The PDK used here is IHP SG13G2 with a modified .lib file: the timing, capacitance and power values were changed, while the .lef, .gds and wire RC files are unchanged. All results below are for the modified .lib, and differ from what the original PDK gives.

--- config.mk ---
export PLATFORM = ihp-sg13g2
export DESIGN_NAME = serial_subtractor
export DESIGN_NICKNAME = d
export VERILOG_FILES = /design/src/rtl/serial_subtractor.sv
export SDC_FILE = /design/constraint.sdc
export NUM_CORES = 1
export LEC_CHECK = 0
export ABC_AREA = 1
export BUFFER_PORTS_ARGS = -buffer_cell sg13g2_buf_4
export CAP_MARGIN = 20
export CORE_MARGIN = 25
export CORE_UTILIZATION = 55
export CTS_CLUSTER_SIZE = 7
export DETAILED_ROUTE_END_ITERATION = 10
export LIB_FILES = /design/modified/sg13g2_stdcell_typ_1p20V_25C.lib
export PLACE_DENSITY = 0.86
export SLEW_MARGIN = 20
export SYNTH_ARGS = -nofsm -noshare
export SYNTH_HDL_FRONTEND = slang
export SYNTH_SLANG_ARGS = --single-unit
--- constraint.sdc ---
create_clock -name clk -period 1.3 [get_ports clk]
set_clock_uncertainty 0.1 [all_clocks]
set_input_delay 0.065 -clock clk [delete_from_list [all_inputs] [get_ports clk]]
set_output_delay 0.065 -clock clk [all_outputs]
set_load 0.1 [all_outputs]
--- src/rtl/serial_subtractor.sv ---
// Bit-serial subtractor: diff = a - b - bin, LSB first, one bit per clock through one full-subtractor cell.
// Latency WIDTH clocks from acceptance to out_valid; holds the result in DONE until out_ready, no same-cycle re-accept.
module serial_subtractor #(
  parameter int WIDTH = 8
) (
  input  logic             clk,
  input  logic             rst,
  input  logic             in_valid,
  output logic             in_ready,
  input  logic [WIDTH-1:0] a,
  input  logic [WIDTH-1:0] b,
  input  logic             bin,
  output logic             out_valid,
  input  logic             out_ready,
  output logic [WIDTH-1:0] diff,
  output logic             bout,
  output logic             overflow
);

  localparam int CW = $clog2(WIDTH + 1);
  localparam logic [CW-1:0] LAST = CW'(WIDTH - 1);

  typedef enum logic [1:0] {IDLE, SHIFT, DONE} state_t;

  state_t           state, state_nxt;
  logic [WIDTH-1:0] sh_a, sh_b, result, result_nxt, d_vec;
  logic [CW-1:0]    count;
  logic             borrow, borrow_nxt, d, a_msb, b_msb, accept, last_bit;

  // One full-subtractor cell; new bit enters the result register at the MSB end.
  always_comb begin
    d          = sh_a[0] ^ sh_b[0] ^ borrow;
    borrow_nxt = (~sh_a[0] & sh_b[0]) | (~(sh_a[0] ^ sh_b[0]) & borrow);
    d_vec      = '0;
    d_vec[WIDTH-1] = d;
    result_nxt = (result >> 1) | d_vec;
    last_bit   = (count == LAST);
  end

  always_ff @(posedge clk or posedge rst) begin
    if (rst) state <= IDLE;
    else     state <= state_nxt;
  end

  always_comb begin
    state_nxt = state;
    in_ready  = 1'b0;
    out_valid = 1'b0;
    case (state)
      IDLE: begin
        in_ready = ~rst;
        if (in_valid && !rst) state_nxt = SHIFT;
      end
      SHIFT: begin
        if (last_bit) state_nxt = DONE;
      end
      DONE: begin
        out_valid = 1'b1;
        if (out_ready) state_nxt = IDLE;
      end
      default: state_nxt = IDLE;
    endcase
  end

  assign accept = in_valid & in_ready;

  always_ff @(posedge clk or posedge rst) begin
    if (rst) begin
      sh_a     <= '0;
      sh_b     <= '0;
      result   <= '0;
      count    <= '0;
      borrow   <= 1'b0;
      a_msb    <= 1'b0;
      b_msb    <= 1'b0;
      diff     <= '0;
      bout     <= 1'b0;
      overflow <= 1'b0;
    end else if (accept) begin
      sh_a   <= a;
      sh_b   <= b;
      borrow <= bin;
      count  <= '0;
      a_msb  <= a[WIDTH-1];
      b_msb  <= b[WIDTH-1];
    end else if (state == SHIFT) begin
      sh_a   <= sh_a >> 1;
      sh_b   <= sh_b >> 1;
      result <= result_nxt;
      borrow <= borrow_nxt;
      if (last_bit) begin
        // On the final edge d is the result MSB, so signed overflow is decided here.
        diff     <= result_nxt;
        bout     <= borrow_nxt;
        overflow <= (a_msb ^ b_msb) & (d ^ a_msb);
      end else begin
        count <= count + CW'(1);
      end
    end
  end

endmodule

--- ihp-sg13g2_excerpts/config.mk ---
# Some lines of ihp-sg13g2/config.mk
# The design's config.mk overrides what is set with ?=.
export DONT_USE_CELLS += \
sg13g2_lgcp_1 \
sg13g2_sighold \
sg13g2_slgcp_1 \
sg13g2_dfrbp_2
export IO_PLACER_V ?= Metal2
export IO_PLACER_H ?= Metal3
export MIN_ROUTING_LAYER    ?= Metal2
export MAX_ROUTING_LAYER    ?= Metal5
--- ihp-sg13g2_excerpts/tech.lef ---
# Some lines of ihp-sg13g2/lef/sg13g2_tech.lef
LAYER Metal1
  TYPE ROUTING ;
  DIRECTION HORIZONTAL ;
  PITCH 0.42 ;
  WIDTH 0.16 ;
END Metal1
LAYER Metal2
  TYPE ROUTING ;
  DIRECTION VERTICAL ;
  PITCH 0.48 ;
  WIDTH 0.20 ;
END Metal2
LAYER Metal3
  TYPE ROUTING ;
  DIRECTION HORIZONTAL ;
  PITCH 0.42 ;
  WIDTH 0.20 ;
END Metal3
LAYER Metal4
  TYPE ROUTING ;
  DIRECTION VERTICAL ;
  PITCH 0.48 ;
  WIDTH 0.20 ;
END Metal4
LAYER Metal5
  TYPE ROUTING ;
  DIRECTION HORIZONTAL ;
  PITCH 0.42 ;
  WIDTH 0.20 ;
END Metal5
# Some lines of ihp-sg13g2/lef/sg13g2_stdcell.lef
SITE CoreSite
  CLASS CORE ;
  SIZE 0.48 BY 3.78 ;
END CoreSite
--- ihp-sg13g2_excerpts/setRC.tcl ---
# Some lines of ihp-sg13g2/setRC.tcl
# kohm/um and pF/um, for estimates until the routed wires are extracted.
set_layer_rc -layer Metal2 -resistance 2.53519E-03 -capacitance 1.69121E-04
set_layer_rc -layer Metal3 -resistance 1.54329E-03 -capacitance 1.82832E-04
set_layer_rc -layer Metal4 -resistance 6.31424E-04 -capacitance 1.66454E-04
set_layer_rc -layer Metal5 -resistance 6.84051E-04 -capacitance 8.57431E-05
set_wire_rc -signal -resistance 2.07259E-03 -capacitance 1.73072E-04
set_wire_rc -clock -resistance 2.48603E-03 -capacitance 1.44812E-04
--- ihp-sg13g2_excerpts/modified/cells.lib ---
/* Modified .lib (not the original IHP SG13G2 values) */
/* An excerpt, not the whole library; the values are the modified ones that the flow read. Cells:
   for some kinds of gate, the type with the most instances after synthesis of the first run. Some
   cells of the worst setup path after layout of the first run are included. Some of that path's
   arcs have their delay table, with only the index points near the path's slews and loads. The
   other tables are samples, cut to their first index points. Everything else is left out. */
/* /design/modified/sg13g2_stdcell_typ_1p20V_25C.lib (modified) */
library (sg13g2_stdcell_typ_1p20V_25C) {
  delay_model : table_lookup;
  capacitive_load_unit (1,pf);
  leakage_power_unit : "1pW";
  time_unit : "1ns";
  voltage_unit : "1V";
  nom_voltage : 1.2;
  power_lut_template (POWER_7x7ds1) {
    variable_1 : input_transition_time;
    variable_2 : total_output_net_capacitance;
  }
  lu_table_template (TIMING_DELAY_7x7ds1) {
    variable_1 : input_net_transition;
    variable_2 : total_output_net_capacitance;
  }
  power_lut_template (passive_POWER_7x1ds1) {
    variable_1 : input_transition_time;
  }
  cell (sg13g2_a22oi_1) {
    area : 10.8486;
    cell_leakage_power : 206.909;
    pin (Y) {
      direction : "output";
      function : "!((A1*A2)+(B1*B2))";
      timing () {
        related_pin : "A1";
        timing_sense : negative_unate;
        timing_type : combinational;
        cell_rise (TIMING_DELAY_7x7ds1) {
          index_1 ("0.0186, 0.0966");
          index_2 ("0.001, 0.0234");
          values ( \
            "0.0573198, 0.196683", \
            "0.0869497, 0.231987" \
          );
        }
      }
    }
    pin (A1) {
      direction : "input";
      capacitance : 0.00242082;
      rise_capacitance : 0.00240284;
      fall_capacitance : 0.00243879;
    }
    pin (A2) {
      direction : "input";
      capacitance : 0.00241464;
      rise_capacitance : 0.00245471;
      fall_capacitance : 0.00237458;
    }
    pin (B1) {
      direction : "input";
      capacitance : 0.00236954;
      rise_capacitance : 0.00247654;
      fall_capacitance : 0.00226255;
    }
    pin (B2) {
      direction : "input";
      capacitance : 0.002352;
      rise_capacitance : 0.00240146;
      fall_capacitance : 0.00230256;
    }
  }
  cell (sg13g2_and2_1) {
    area : 9.072;
    cell_leakage_power : 173.389;
    pin (X) {
      direction : "output";
      function : "(A*B)";
      timing () {
        related_pin : "A";
        timing_sense : positive_unate;
        timing_type : combinational;
        cell_rise (TIMING_DELAY_7x7ds1) {
          index_1 ("0.0186, 0.0966, 0.174");
          index_2 ("0.001, 0.0234");
          values ( \
            "0.0437563, 0.0891541", \
            "0.0650016, 0.111042", \
            "0.0789433, 0.125529" \
          );
        }
      }
    }
    pin (A) {
      direction : "input";
      capacitance : 0.0022883;
      rise_capacitance : 0.00228993;
      fall_capacitance : 0.00228667;
    }
    pin (B) {
      direction : "input";
      capacitance : 0.00228251;
      rise_capacitance : 0.00233055;
      fall_capacitance : 0.00223447;
    }
  }
  cell (sg13g2_buf_1) {
    area : 7.2576;
    cell_leakage_power : 143.412;
    pin (X) {
      direction : "output";
      function : "A";
      timing () {
        related_pin : "A";
        timing_sense : positive_unate;
        timing_type : combinational;
        cell_fall (TIMING_DELAY_7x7ds1) {
          index_1 ("0.0186, 0.0966, 0.174");
          index_2 ("0.0234, 0.039, 0.0648");
          values ( \
            "0.0766026, 0.10137, 0.142119", \
            "0.100917, 0.12573, 0.166513", \
            "0.116059, 0.140951, 0.181842" \
          );
        }
      }
    }
    pin (A) {
      direction : "input";
      capacitance : 0.00228602;
      rise_capacitance : 0.00231566;
      fall_capacitance : 0.00225639;
    }
  }
  cell (sg13g2_dfrbpq_1) {
    area : 48.9888;
    cell_leakage_power : 1107.82;
    pin (Q) {
      direction : "output";
      function : "IQ";
      timing () {
        related_pin : "CLK";
        timing_sense : non_unate;
        timing_type : rising_edge;
        cell_rise (TIMING_DELAY_7x7ds1) {
          index_1 ("0.0186, 0.0966, 0.174");
          index_2 ("0.001, 0.0234");
          values ( \
            "0.173506, 0.245927", \
            "0.21521, 0.288269", \
            "0.243703, 0.316628" \
          );
        }
      }
    }
    pin (CLK) {
      direction : "input";
      capacitance : 0.00193878;
      rise_capacitance : 0.00207854;
      fall_capacitance : 0.00177571;
      internal_power () {
        rise_power (passive_POWER_7x1ds1) {
          index_1 ("0.0186, 0.0966, 0.174");
          values ( \
            "0.0129248, 0.0124728, 0.0125037" \
          );
        }
      }
    }
    pin (D) {
      direction : "input";
      capacitance : 0.000993734;
      rise_capacitance : 0.000986671;
      fall_capacitance : 0.0010008;
    }
    pin (RESET_B) {
      direction : "input";
      capacitance : 0.00356066;
      rise_capacitance : 0.00356761;
      fall_capacitance : 0.00355487;
    }
    ff (IQ,IQN) {
      clear : "RESET_B'";
      clocked_on : "CLK";
      next_state : "D";
    }
  }
  cell (sg13g2_inv_1) {
    area : 5.4432;
    cell_leakage_power : 101.435;
    pin (Y) {
      direction : "output";
      function : "!(A)";
      timing () {
        related_pin : "A";
        timing_sense : negative_unate;
        timing_type : combinational;
        cell_rise (TIMING_DELAY_7x7ds1) {
          index_1 ("0.0186, 0.0966, 0.174");
          index_2 ("0.001, 0.0234, 0.039");
          values ( \
            "0.0222099, 0.0916887, 0.138388", \
            "0.0430201, 0.137569, 0.186129", \
            "0.053416, 0.173912, 0.228136" \
          );
        }
      }
    }
    pin (A) {
      direction : "input";
      capacitance : 0.00301082;
      rise_capacitance : 0.00306516;
      fall_capacitance : 0.0029565;
    }
  }
  cell (sg13g2_mux2_1) {
    area : 18.144;
    cell_leakage_power : 386.752;
    pin (X) {
      direction : "output";
      function : "(!S*A0)+(S*A1)";
      timing () {
        related_pin : "A0";
        timing_sense : positive_unate;
        timing_type : combinational;
        cell_rise (TIMING_DELAY_7x7ds1) {
          index_1 ("0.0186, 0.0966, 0.174");
          index_2 ("0.001, 0.0234");
          values ( \
            "0.06221, 0.117818", \
            "0.0901744, 0.146045", \
            "0.109204, 0.165778" \
          );
        }
      }
    }
    pin (A0) {
      direction : "input";
      capacitance : 0.00300299;
      rise_capacitance : 0.00304885;
      fall_capacitance : 0.00295713;
    }
    pin (A1) {
      direction : "input";
      capacitance : 0.00311538;
      rise_capacitance : 0.00316105;
      fall_capacitance : 0.00306971;
    }
    pin (S) {
      direction : "input";
      capacitance : 0.00545433;
      rise_capacitance : 0.00550432;
      fall_capacitance : 0.00540435;
    }
  }
  cell (sg13g2_nand2_1) {
    area : 7.2576;
    cell_leakage_power : 154.367;
    pin (Y) {
      direction : "output";
      function : "!(A*B)";
      timing () {
        related_pin : "B";
        timing_sense : negative_unate;
        timing_type : combinational;
        cell_fall (TIMING_DELAY_7x7ds1) {
          index_1 ("0.0186, 0.0966");
          index_2 ("0.001, 0.0234");
          values ( \
            "0.0333079, 0.121766", \
            "0.0567097, 0.156807" \
          );
        }
      }
      internal_power () {
        related_pin : "B";
        rise_power (POWER_7x7ds1) {
          index_1 ("0.0186, 0.0966");
          index_2 ("0.001, 0.0234, 0.039");
          values ( \
            "0.00187979, 0.00202197, 0.00199818", \
            "0.00173278, 0.00189078, 0.00189579" \
          );
        }
      }
    }
    pin (A) {
      direction : "input";
      capacitance : 0.00227988;
      rise_capacitance : 0.00231284;
      fall_capacitance : 0.00224693;
    }
    pin (B) {
      direction : "input";
      capacitance : 0.00235271;
      rise_capacitance : 0.00244586;
      fall_capacitance : 0.00225956;
    }
  }
  cell (sg13g2_nor2_1) {
    area : 7.2576;
    cell_leakage_power : 134.336;
    pin (Y) {
      direction : "output";
      function : "!(A+B)";
    }
    pin (A) {
      direction : "input";
      capacitance : 0.00249336;
      rise_capacitance : 0.00246999;
      fall_capacitance : 0.00251673;
    }
    pin (B) {
      direction : "input";
      capacitance : 0.00239363;
      rise_capacitance : 0.00245407;
      fall_capacitance : 0.00233318;
    }
  }
  cell (sg13g2_nor3_1) {
    area : 9.072;
    pin (Y) {
      direction : "output";
      function : "!(A+B+C)";
      timing () {
        related_pin : "C";
        timing_sense : negative_unate;
        timing_type : combinational;
        cell_rise (TIMING_DELAY_7x7ds1) {
          index_1 ("0.0186, 0.0966");
          index_2 ("0.001, 0.0234");
          values ( \
            "0.0368299, 0.171455", \
            "0.0535518, 0.191164" \
          );
        }
      }
    }
    pin (A) {
      direction : "input";
      capacitance : 0.002469;
      rise_capacitance : 0.00243551;
      fall_capacitance : 0.00250249;
    }
    pin (B) {
      direction : "input";
      capacitance : 0.00247825;
      rise_capacitance : 0.00247037;
      fall_capacitance : 0.00248614;
    }
    pin (C) {
      direction : "input";
      capacitance : 0.00237698;
      rise_capacitance : 0.00244047;
      fall_capacitance : 0.0023135;
    }
  }
  cell (sg13g2_o21ai_1) {
    area : 9.072;
    cell_leakage_power : 155.767;
    pin (Y) {
      direction : "output";
      function : "!((A1+A2)*B1)";
      timing () {
        related_pin : "A2";
        timing_sense : negative_unate;
        timing_type : combinational;
        cell_rise (TIMING_DELAY_7x7ds1) {
          index_1 ("0.0186, 0.0966, 0.174");
          index_2 ("0.001, 0.0234");
          values ( \
            "0.0485416, 0.179582", \
            "0.0729548, 0.209153", \
            "0.0900899, 0.23804" \
          );
        }
      }
      internal_power () {
        related_pin : "B1";
        rise_power (POWER_7x7ds1) {
          index_1 ("0.0186, 0.0966, 0.174");
          index_2 ("0.001, 0.0234");
          values ( \
            "0.00212315, 0.002767", \
            "0.00193088, 0.00247109", \
            "0.00211677, 0.00228974" \
          );
        }
      }
    }
    pin (A1) {
      direction : "input";
      capacitance : 0.00310183;
      rise_capacitance : 0.00318705;
      fall_capacitance : 0.00301661;
    }
    pin (A2) {
      direction : "input";
      capacitance : 0.00307335;
      rise_capacitance : 0.00324534;
      fall_capacitance : 0.00290137;
    }
    pin (B1) {
      direction : "input";
      capacitance : 0.00295286;
      rise_capacitance : 0.00303565;
      fall_capacitance : 0.00287007;
    }
  }
  cell (sg13g2_xnor2_1) {
    area : 14.5152;
    cell_leakage_power : 410.958;
    pin (Y) {
      direction : "output";
      function : "!(A^B)";
      timing () {
        related_pin : "A";
        timing_sense : non_unate;
        timing_type : combinational;
        cell_rise (TIMING_DELAY_7x7ds1) {
          index_1 ("0.0186, 0.0966");
          index_2 ("0.001, 0.0234, 0.039");
          values ( \
            "0.0391652, 0.134219, 0.19897", \
            "0.0589952, 0.15738, 0.222393" \
          );
        }
      }
    }
    pin (A) {
      direction : "input";
      capacitance : 0.0053407;
      rise_capacitance : 0.00537223;
      fall_capacitance : 0.00530917;
    }
    pin (B) {
      direction : "input";
      capacitance : 0.00483389;
      rise_capacitance : 0.00485413;
      fall_capacitance : 0.00481366;
    }
  }
}
(results with the modified .lib)
=== Yosys cells after proc, flatten, opt, wreduce, memory -nomap -nowiden ===
Index checks and enable logic that the tools add are counted.

* Add/sub/neg operators: 1
* Equality and inequality tests: 7
* Multiplexer cells: 15
* Bitwise operators: 14
* Reductions and logical operators: 8

{| class="wikitable"
|+ Operator list
! operator !! count
|-
| 2-to-1 mux 8 bit || 4
|-
| 2-to-1 mux 4 bit || 3
|-
| != test 2 bit (second input constant) || 4
|-
| bitwise OR 7 x 8 -> 8 bit || 1
|-
| 2-to-1 mux 2 bit || 3
|-
| one-hot mux 2 bit (3 select lines) || 1
|-
| AND reduction 3 bit || 2
|-
| adder 4 x 1 -> 4 bit (second input constant) || 1
|-
| bitwise AND 1 bit || 4
|-
| equality test 4 x 3 -> 1 bit (second input constant) || 1
|-
| 2-to-1 mux 1 bit || 4
|-
| NOT 1 bit || 4
|-
| AND reduction 2 bit || 2
|-
| XOR 1 bit || 4
|-
| equality test 2 x 1 -> 1 bit (second input constant) || 1
|-
| equality test 2 bit (second input constant) || 1
|-
| zero test 2 bit || 1
|-
| nonzero test 2 bit || 1
|-
| logical AND 1 bit || 1
|-
| zero test 1 bit || 1
|-
| bitwise OR 1 bit || 1
|}

* Register bits after elaboration: 43
* Input bits: 21
* Output and inout bits: 12

=== Longest topological paths before layout ===
Gate-level depths: netlist of the first run.

* Depth after elaboration: 6
* Gate-level depth with buffers: 7

=== Worst setup path after synthesis of the first run ===
Ideal clock, no wire load.

* Kind: input-to-reg
* Start: in rst
* End: reg sh_a[0]
* Library setup time: 136 ps
* Data arrival time: 971 ps
* Path slack: 93 ps
* Stages: 7
* Cells stage by stage: inv_1 > nand2_1 > nor2_2 > nor2_2 > buf_1 > nand2_1 > nand3_1

* Word-level cells in the longest chain between the ends: 4
* Elaborated cells on any way between the ends: 5
* Classes of those cells: mux (2); bitwise (2); reduce/logical (1)

{| class="wikitable"
|+ Ends and longest elaborated chain
! item !! RTL line !! text
|-
| start: declaration || 7 || <nowiki>input logic rst,</nowiki>
|-
| NOT 1 bit * || 51 || <nowiki>in_ready = ~rst;</nowiki>
|-
| 2-to-1 mux 1 bit * || 49 || <nowiki>case (state)</nowiki>
|-
| bitwise AND 1 bit * || 65 || <nowiki>assign accept = in_valid & in_ready;</nowiki>
|-
| 2-to-1 mux 8 bit / nonzero test 2 bit (equally long branches) || - ||
|-
| end signal: assignment || 87 || <nowiki>sh_a <= sh_a >> 1;</nowiki>
|-
| end: declaration || 26 || <nowiki>logic [WIDTH-1:0] sh_a, sh_b, result, result_nxt, d_vec;</nowiki>
|}

Mark *: on every way between the ends. The rest lies on a longest branch, timed or not.
A chain may end at the register's enable or synchronous reset.

=== Worst setup path after layout of the first run ===
* Start: reg count[0]
* End: reg diff[5]

* Word-level cells in the longest chain between the ends: 2

{| class="wikitable"
|+ Ends and longest elaborated chain
! item !! RTL line !! text
|-
| start: declaration || 27 || <nowiki>logic [CW-1:0] count;</nowiki>
|-
| start signal: assignment || 97 || <nowiki>count <= count + CW'(1);</nowiki>
|-
| equality test 4 x 3 -> 1 bit || 37 || <nowiki>last_bit = (count == LAST);</nowiki>
|-
| AND reduction 3 bit (no source line) || - ||
|-
| end signal: assignment || 93 || <nowiki>diff <= result_nxt;</nowiki>
|-
| end: declaration || 15 || <nowiki>output logic [WIDTH-1:0] diff,</nowiki>
|}

Every way passes these cells.

=== The excerpt's cells in the synthesized netlist of the first run ===
{| class="wikitable"
|+ Instances and area
! cell type !! count !! total area (µm²)
|-
| nand2_1 || 61 || 442.7
|-
| dfrbpq_1 || 42 || 2,057.5
|-
| inv_1 || 19 || 103.4
|-
| o21ai_1 || 17 || 154.2
|-
| nor2_1 || 14 || 101.6
|-
| a22oi_1 || 7 || 75.9
|-
| nor3_1 || 6 || 54.4
|-
| buf_1 || 5 || 36.3
|-
| mux2_1 || 2 || 36.3
|-
| and2_1 || 2 || 18.1
|-
| xnor2_1 || 1 || 14.5
|-
| types not in the excerpt (11) || 26 || 261.3
|-
| all cells || 202 || 3,356.4
|}

=== Slew, load and delay along the final worst setup path of the first run ===
With extracted wires. A load is pins plus wire; the timer also models wire resistance, so a delay can differ from the table's value at that load.

* Kind: reg-to-reg
* Launch clock arrival: 0.1442 ns

{| class="wikitable"
|+ Arcs
! cell type !! arc !! transitions !! wire delay to the input (ns) !! slew at the input (ns) !! fanout !! load capacitance (pF) !! cell delay (ns)
|-
| dfrbpq_1 || CLK->Q || rise->rise || 0.0000 || 0.0261 || 3 || 0.0099 || 0.2063
|-
| nand2_1 || B->Y || rise->fall || 0.0000 || 0.0551 || 3 || 0.0108 || 0.0853
|-
| nor3_1 || C->Y || fall->rise || 0.0001 || 0.0700 || 3 || 0.0116 || 0.1122
|-
| nand2_2 || A->Y || rise->fall || 0.0001 || 0.1202 || 5 || 0.0259 || 0.1159
|-
| buf_1 || A->X || fall->fall || 0.0001 || 0.0965 || 8 || 0.0283 || 0.1085
|-
| o21ai_1 || A2->Y || fall->rise || 0.0003 || 0.0667 || 1 || 0.0041 || 0.0819
|}

* Data arrival time: 0.8552 ns
* Required time: 1.2025 ns
* Path slack: 0.3473 ns

(results with the modified .lib)
==> impl_metrics.py, run 1 <==
metrics = {
    "routing": {
        "metal3_length_mm": 2.43,
        "drt_first_pass_iters": 4,
        "wl_metal4_um": 84,
        "viasPerCell": 5.40,
        "drtAntennaViolNets": 0,
        "metal2_length_mm": 3.34,
        "via_count": 1491,
        "wirelength_mm": 5.86,
        "drc": 0,
        "first_iter_violations": 74,
        "wl_per_cell_um": 21.2,
    },
    "cts": {
        "cts_root_buf": "buf_4",
        "max-clock-path-buffers": 2,
        "cts.sink_count": 42,
        "path_clk_slew_ps": 30,
        "clkLatencyLatePin_ps": 150,
        "tritoncts": "done",
        "h-tree-depth": 3,
        "cts_made_buffers": 9,
    },
    "logic_synthesis": {
        "netlist.area_leader.share_pct": 61.3,
        "yosysSeqAreaShare_pct": 61.3,
        "synth_seq_cells": 42,
        "yosysWarnings": 1,
        "syn-num-nets": 223,
        "synthesis.instances": 202,
        "synthTopCellsByArea": "dfrbpq_1 61%, nand2_1 13%, o21ai_1 4.6%",
        "ys_types": 22,
        "synth_top_area_cell": "dfrbpq_1",
        "mappedNetlistArea_um2": 3360,
        "syn_area_per_cell_um2": 16.6,
    },
    "place": {
        "dp_hpwl_mm": 4.40,
        "io_buffers": 32,
        "dpl.cell_count": 246,
        "gp_congestion": 0.493,
    },
    "setup_path": {
        "cp-start-kind": "register",
        "critPathMaxFanout": 8,
        "end_kind": "register",
        "cp_data_arrival_time_ps": 860,
        "critPathKind": "register to register",
        "regToRegSetupSlack_ps": 350,
        "critPathRequiredTime_ps": 1200,
    },
    "sta": {
        "fin_crit_sh_pct": 73.3,
        "drv_fanout": 0,
        "tightest_slew_ps": 131,
        "rsz0062_at_grt": "no",
        "fmax_mhz": 1050,
        "drv_slew": 0,
        "whs_ps": 7.74,
        "relSlewSlack_pct": 94.8,
        "hold_viol": 0,
        "period_minus_slack_ps": 953,
        "fin_setup_tns_ps": 0,
        "setup_viol": 0,
    },
    "finish": {
        "finish.utilization_pct": 73.9,
        "seqCellArea_um2": 2060,
        "drive_gt1_share_pct": 17.4,
        "n_antenna_cell": 0,
        "instances_no_fill": 276,
        "final.fill_count": 250,
        "final_nets": 293,
        "multiInputGateArea_um2": 1130,
        "syn_to_final_growth_pct": 28.7,
    },
    "die": {
        "nWellTaps": 0,
        "die_h_um": 128,
        "dieArea_um2": 16400,
        "core-area_um2": 5840,
        "die_width_um": 128,
        "start_util_pct": 57.5,
        "ios": 33,
        "rows": 20,
    },
    "status": {
        "outcome": "completed",
    },
    "worst_hold_path": {
        "hp-class": "input pin to register",
    },
    "power": {
        "power_density_nw_per_um2": 1220,
        "p_total_mw": 5.26,
        "ir_worst_vdd_mv": 7.77,
        "p_leak_nw": 191,
    },
    "grt": {
        "grt_max_degree": 9,
        "grt_pass1_vias": 1564,
        "grt_usage_pct": 5.24,
        "antenna_found_initial": 0,
        "grt_pass1_wl_mm": 9.43,
        "grt-ovfl-total": 0,
    },
    "run": {
        "cap_violations": 0,
    },
}
-- synthesized netlist by cell type --
master / n
xnor2_1: 1
buf_1: 5
nor2_2: 2
o21ai_1: 17
nor2_1: 14
nand2_1: 61
nand2b_1: 3
a22oi_1: 7
inv_1: 19
inv_2: 1
mux2_1: 2
nand3_1: 9
dfrbpq_1: 42
a21oi_1: 1
inv_4: 1
nor3_1: 6
xor2_1: 1
nand2_2: 2
nor3_2: 1
nor2b_1: 4
and2_1: 2
buf_4: 1
-- sequential cells by signal (all words and copies together) (netlist names) --
name      flops
borrow        1
sh_b          8
diff          8
count         4
bout          1
state         2
sh_a          8
result        7
b_msb         1
overflow      1
a_msb         1
-- through the flow --
step,setup WS [ps],area [um^2]
CTS,345,4290
global placement,381,3900
detailed placement,347,3900
global route,268,4320
floorplan,93.2,3360
finish,347,4320
-- cell type report --
cell class | instances | share of cell area, %
flip-flops and latches | 42 | 47.6
multi-input cells | 133 | 26.1
repair buffers | 65 | 19.4
clock buffers | 15 | 4.03
inverters | 21 | 2.81
-- worst max-delay path: stages, from the launching register on --
cell and delay, ps:
dfrbpq_1 210, nand2_1 90, nor3_1 110, nand2_2 120
buf_1 110, o21ai_1 80
-- layout by cell type, fill, tap and decap left out, drive strengths merged, types with 2 or more instances in the layout --
| master | instances |
|---|---|
| buf | 65 |
| nand2 | 63 |
| dfrbpq | 42 |
| inv | 21 |
| o21ai | 17 |
| nor2 | 16 |
| dlygate4sd3 | 15 |
| nand3 | 9 |
| a22oi | 7 |
| nor3 | 7 |
| nor2b | 4 |
| nand2b | 3 |
| mux2 | 2 |
| and2 | 2 |
-- timing repair --
item,in CTS,in global routing
setup buffers,0,0
resized for setup,0,0
hold buffers,13,2
hold endpoints to repair,15,2
-- final timing paths --
kind                            end     start  depth (start not counted)
min in group asynchronous  count[3]       rst                          3
hold / removal              sh_b[0]      b[0]                          3
setup / recovery            diff[5]  count[0]                          5
hold reg to reg            count[1]  count[1]                          2
max in group asynchronous   sh_b[5]       rst                          5
setup reg to reg            diff[5]  count[0]                          5
-- routing by layer --
| layer | up-vias | share of wire, % | track usage (%) |
|---|---|---|---|
| Metal5 | - | 0 | 0 |
| Metal2 | 656 | 57 | 13.8 |
| Metal4 | 0 | 1.4 | 0 |
| Metal1 | 818 | - | - |
| Metal3 | 17 | 42 | 7.91 |
-- kinds of logic after synthesis --
logic type | Yosys count | share of synthesized area [%]
compound gates | 25 | 7.13
mux | 2 | 1.08
flops | 42 | 61.3
buf+inv | 27 | 5.14
xor+xnor | 2 | 0.865
simple gates | 104 | 24.5
-- where the power goes --
part	switching, mW	internal (mW)
Clock	0.239	0.297
Combinational	1.05	0.576
Sequential	0.175	2.93
No activity file was read; power rests on OpenSTA's default activity.
==> run 2: changes to the inputs <==
Clock period 1.3 ns to 0.96 ns, I/O delays scaled along.
(results with the modified .lib)
==> run 2 against run 1 <==
Routed wire length grew 2.5%. First-iteration DRC count increased by 1.4%. Sequential power up 36%. Via count rose by 1.9%. Critical endpoint is now sh_a[7].
==> impl_metrics.py, run 2 (synthesized netlist as in run 1, its figures left out) <==
metrics = {
    "setup_path": {
        "cp-start-kind": "register",
        "worst_path_largest_cell_delay_ps": 200,
        "critPathKind": "register to register",
        "worst-path-buf-inv": 3,
        "cp_data_arrival_time_ps": 810,
        "critPathRequiredTime_ps": 870,
        "cpMaxStageDelayCell": "dfrbpq_1",
        "cp_top_family": "flip-flops",
        "critical_path.cell_chain": "nor2_1 > inv_1 > nor2_2 > nor2_2 > buf_2 > a22oi_1 > inv_1",
        "end_kind": "register",
        "regToRegSetupSlack_ps": 60,
        "critPathMaxFanout": 7,
    },
    "power": {
        "p_total_mw": 7.19,
        "p_int_mw": 5.20,
        "p_leak_nw": 182,
        "netSwitchingPower_mw": 1.99,
        "combPwrFrac_pct": 31.1,
        "p_clk_share_pct": 10.1,
        "power_density_nw_per_um2": 1620,
        "switching_share_pct": 27.7,
        "ir_worst_vdd_mv": 15.8,
        "power_frac_seq_pct": 58.8,
    },
    "sta": {
        "relSlewSlack_pct": 95.1,
        "fin_crit_sh_pct": 93.2,
        "hold_viol": 0,
        "setup_viol": 0,
        "fmax_mhz": 1120,
        "period_minus_slack_ps": 895,
        "whs_ps": 17.5,
        "layout_setup_ws_ps": 64.9,
        "drv_slew": 0,
        "tightest_slew_ps": 122,
        "drv_fanout": 0,
    },
    "finish": {
        "final_common_cell": "nand2_1",
        "instances_no_fill": 285,
        "layout_common_cells": "60 x nand2_1, 41 x dfrbpq_1, 41 x buf_4",
        "top_regs": "diff x8, sh_a x8, sh_b x8",
        "n_antenna_cell": 0,
        "drive_gt1_share_pct": 20.0,
        "post-route-cell-area_um2": 4450,
        "seqCellArea_um2": 2060,
        "final_nets": 302,
        "syn_to_final_growth_pct": 32.5,
        "multiInputGateArea_um2": 1140,
        "final.fill_count": 251,
    },
    "routing": {
        "drtAntennaViolNets": 0,
        "wirelength_mm": 6.00,
        "wl_metal4_um": 73,
        "top_layer_used": "Metal4",
        "first_iter_violations": 75,
        "metal2_length_mm": 3.54,
        "wl_per_cell_um": 21.1,
        "metal3_length_mm": 2.39,
        "drc": 0,
        "drt_first_pass_iters": 4,
        "viasPerCell": 5.33,
        "via_count": 1520,
    },
    "cts": {
        "clkLatencyLatePin_ps": 150,
        "cts_root_buf": "buf_4",
        "tritoncts": "done",
        "h-tree-depth": 3,
        "max-clock-path-buffers": 2,
        "cts.sink_count": 42,
        "cts_made_buffers": 9,
        "path_clk_slew_ps": 30,
    },
    "place": {
        "place_area_um2": 3910,
        "dp_hpwl_mm": 4.23,
        "gp_congestion": 0.494,
        "dpl.cell_count": 246,
        "io_buffers": 32,
        "dpl_worst_slack_ps": 48.6,
    },
    "die": {
        "start_util_pct": 57.5,
        "nWellTaps": 0,
        "dieArea_um2": 16400,
        "die_width_um": 128,
        "ios": 33,
        "rows": 20,
        "die_h_um": 128,
        "core-area_um2": 5840,
    },
    "grt": {
        "grt_pass1_vias": 1551,
        "grt-ovfl-total": 0,
        "grt_usage_pct": 5.39,
        "antenna_found_initial": 0,
        "grt_pass1_wl_mm": 9.76,
        "grt_max_degree": 9,
    },
    "status": {
        "outcome": "completed",
    },
    "run": {
        "cap_violations": 0,
    },
    "worst_hold_path": {
        "hp-class": "input pin to register",
    },
}
-- run 2: repair_timing --
item,CTS,global route
setup buffers,0,5
endpoints found under the setup margin,0,10
gates resized for setup,0,3
hold endpoints to repair,20,2
hold buffers,18,1
-- run 2: tightest hold or removal path, cell delays in order --
cell,delay (ps)
buf_4,40
nand2_1,30
nor2_2,40
nor2_1,40
inv_1,30
-- run 2: metal layers --
layer	vias to the layer above	track usage, %
Metal5	-	0
Metal4	0	0
Metal3	14	7.49
Metal2	666	15.0
Metal1	840	-
-- run 2: path summary, 6_finish.rpt --
path                          start  endpoint  cells past startpoint
setup reg to reg           state[1]   sh_a[7]                      7
hold reg to reg            count[1]  count[1]                      2
hold / removal             in_valid  state[0]                      5
min in group asynchronous       rst   sh_b[3]                      3
max in group asynchronous       rst   sh_a[0]                      5
setup / recovery           state[1]   sh_a[7]                      7
-- run 2: metrics by stage --
stage	utilization [%]	setup TNS (ps)
floorplan	-	0
global placement	67.0	0
detailed placement	67.0	0
CTS	75.0	0
global route	76.1	-4.78
finish	76.1	0
-- run 2: area by class of cell --
cell class | instances | share of cell area, %
flip-flops and latches | 42 | 46.3
multi-input cells | 133 | 25.7
repair buffers | 74 | 21.3
clock buffers | 15 | 3.92
inverters | 21 | 2.77
-- run 2: power by group through the flow --
stage                     Sequential, mW  Clock, mW  Combinational [mW]
after floorplan                     4.73          0                1.02
after global placement              4.22          0                2.10
after detailed placement            4.24          0                2.15
after CTS                           4.22      0.735                2.21
after global routing                4.29      0.816                2.46
final                               4.23      0.726                2.24
==> run 3: changes to the inputs <==
Clock period 0.96 ns to 1 ns, I/O delays scaled along.
(results with the modified .lib)
==> run 3 against run 2 <==
Register-to-register slack is essentially flat. Final area fell by 1.4%. Fmax decreased by 3.8%. Sequential power is 4% lower. Flip-flop and latch count did not move. Highest routed layer unchanged. Non-clock buffer count is 6 lower. Critical endpoint is now sh_a[3]. Routed wire length increased by 1.2%. Global-route usage up 0.12 points. Utilization down 1.1 points. Via count is 0.33% higher. Clock-buffer cell count stayed put. Sequential share of layout area is 0.61 points higher.
==> impl_metrics.py, run 3 (synthesized netlist as in run 1, its figures left out) <==
metrics = {
    "cts": {
        "h-tree-depth": 3,
        "path_clk_slew_ps": 30,
        "cts_root_buf": "buf_4",
        "clkLatencyLatePin_ps": 150,
        "cts.sink_count": 42,
        "max-clock-path-buffers": 2,
        "tritoncts": "done",
        "cts_made_buffers": 9,
    },
    "setup_path": {
        "critPathRequiredTime_ps": 920,
        "cp_common_cell": "buf_1",
        "worst_path_largest_cell_delay_ps": 200,
        "critPathMaxFanout": 8,
        "cp-start-kind": "register",
        "r2r_end": "sh_a[3]",
        "regToRegStartpoint": "state[1]",
        "worst-r2r-cell-count": 7,
        "regToRegSetupSlack_ps": 70,
        "critPathKind": "register to register",
        "end_kind": "register",
        "cpMaxStageDelayCell": "dfrbpq_1",
        "critical_path.cell_chain": "inv_2 > nand2_2 > inv_4 > buf_1 > buf_1 > nand2_1 > nand3_1",
        "cp_data_arrival_time_ps": 850,
    },
    "finish": {
        "drive_gt1_share_pct": 19.0,
        "layout_common_cells": "61 x nand2_1, 42 x dfrbpq_1, 41 x buf_4",
        "syn_to_final_growth_pct": 30.6,
        "n_antenna_cell": 0,
        "instances_no_fill": 279,
        "finish.utilization_pct": 75.1,
        "post-route-cell-area_um2": 4390,
        "final_nets": 296,
        "top_regs": "diff x8, sh_a x8, sh_b x8",
        "final_common_cell": "nand2_1",
    },
    "routing": {
        "drtAntennaViolNets": 0,
        "drc": 0,
        "first_iter_violations": 64,
        "viasPerCell": 5.47,
        "wirelength_mm": 6.07,
        "via_count": 1525,
        "drt_first_pass_iters": 4,
        "wl_per_cell_um": 21.8,
    },
    "grt": {
        "grt_pass1_wl_mm": 9.83,
        "grt-ovfl-total": 0,
        "grt_max_degree": 9,
        "antenna_found_initial": 0,
        "grt_pass1_vias": 1569,
        "grt_usage_pct": 5.51,
    },
    "place": {
        "dp_hpwl_mm": 4.38,
        "io_buffers": 32,
        "dpl.cell_count": 246,
        "gp_congestion": 0.494,
        "dpl_worst_slack_ps": 95.3,
        "place_area_um2": 3910,
    },
    "sta": {
        "whs_ps": 34.8,
        "drv_fanout": 0,
        "fin_crit_sh_pct": 93.0,
        "fin_setup_tns_ps": 0,
        "period_minus_slack_ps": 930,
        "setup_viol": 0,
        "relSlewSlack_pct": 95.0,
        "fmax_mhz": 1070,
        "layout_setup_ws_ps": 69.6,
        "drv_slew": 0,
        "tightest_slew_ps": 126,
        "rsz0062_at_grt": "no",
        "hold_viol": 0,
    },
    "power": {
        "power_frac_seq_pct": 58.9,
        "switching_share_pct": 27.8,
        "p_total_mw": 6.86,
        "p_leak_nw": 185,
        "p_clk_share_pct": 10.3,
        "ir_worst_vdd_mv": 13.8,
        "combPwrFrac_pct": 30.8,
        "power_density_nw_per_um2": 1560,
        "netSwitchingPower_mw": 1.91,
        "p_int_mw": 4.95,
    },
    "die": {
        "die_width_um": 128,
        "dieArea_um2": 16400,
        "die_h_um": 128,
        "rows": 20,
        "nWellTaps": 0,
        "ios": 33,
        "start_util_pct": 57.5,
        "core-area_um2": 5840,
    },
    "run": {
        "cap_violations": 0,
    },
    "worst_hold_path": {
        "hold_start": "in_valid",
        "hold_path_end": "state[0]",
        "hold_path_depth": 5,
        "hp-class": "input pin to register",
    },
    "status": {
        "outcome": "completed",
    },
}
run 3: layout make-up:
cell class                      instances  area [um^2]
Sequential cell                        42         2060
Inverter                               21          123
Timing Repair Buffer                   68          893
Multi-Input combinational cell        133         1140
Clock buffer                           15          174
Fill cell                             251         1460
run 3: routing by layer:
layer   global-route usage, %  part of all wire (%)  routed length, um  vias to the layer above
Metal5                      0                     0                  0                        -
Metal1                      -                     -                  -                      829
Metal4                      0                   3.0                180                        0
Metal2                   15.0                    57               3490                      663
Metal3                   7.91                    40               2410                       33
run 3: power groups by stage:
stage          Sequential [mW]  Clock (mW)  Combinational (mW)
2_1_floorplan             4.54           0               0.977
3_3_place_gp              4.05           0                2.02
3_5_place_dp              4.06           0                2.07
4_1_cts                   4.04       0.726                2.12
5_1_grt                   4.09       0.798                2.34
6_report                  4.04       0.708                2.11
run 3: worst max-delay path: cells and delay by family (launching register included):
kind          cells  cell delay, ps
buf+inv           4             300
flops             1             200
simple gates      3             190
run 3: how the worst max path moves through the flow:
| stage | startpoint | endpoint | cells past startpoint |
|---|---|---|---|
| final | state[1] | sh_a[3] | 7 |
| after global placement | state[1] | sh_a[4] | 7 |
| after CTS | state[1] | sh_a[3] | 7 |
| after detailed placement | count[0] | diff[3] | 5 |
| after global routing | state[1] | sh_a[3] | 7 |
| after floorplan | rst | sh_a[0] | 7 |
run 3: what timing repair did:
action | in CTS | in global routing
setup buffers | 0 | 0
endpoints found under the setup margin | 0 | 5
hold buffers | 18 | 0
hold endpoints to repair | 20 | 0
resized for setup | 0 | 1
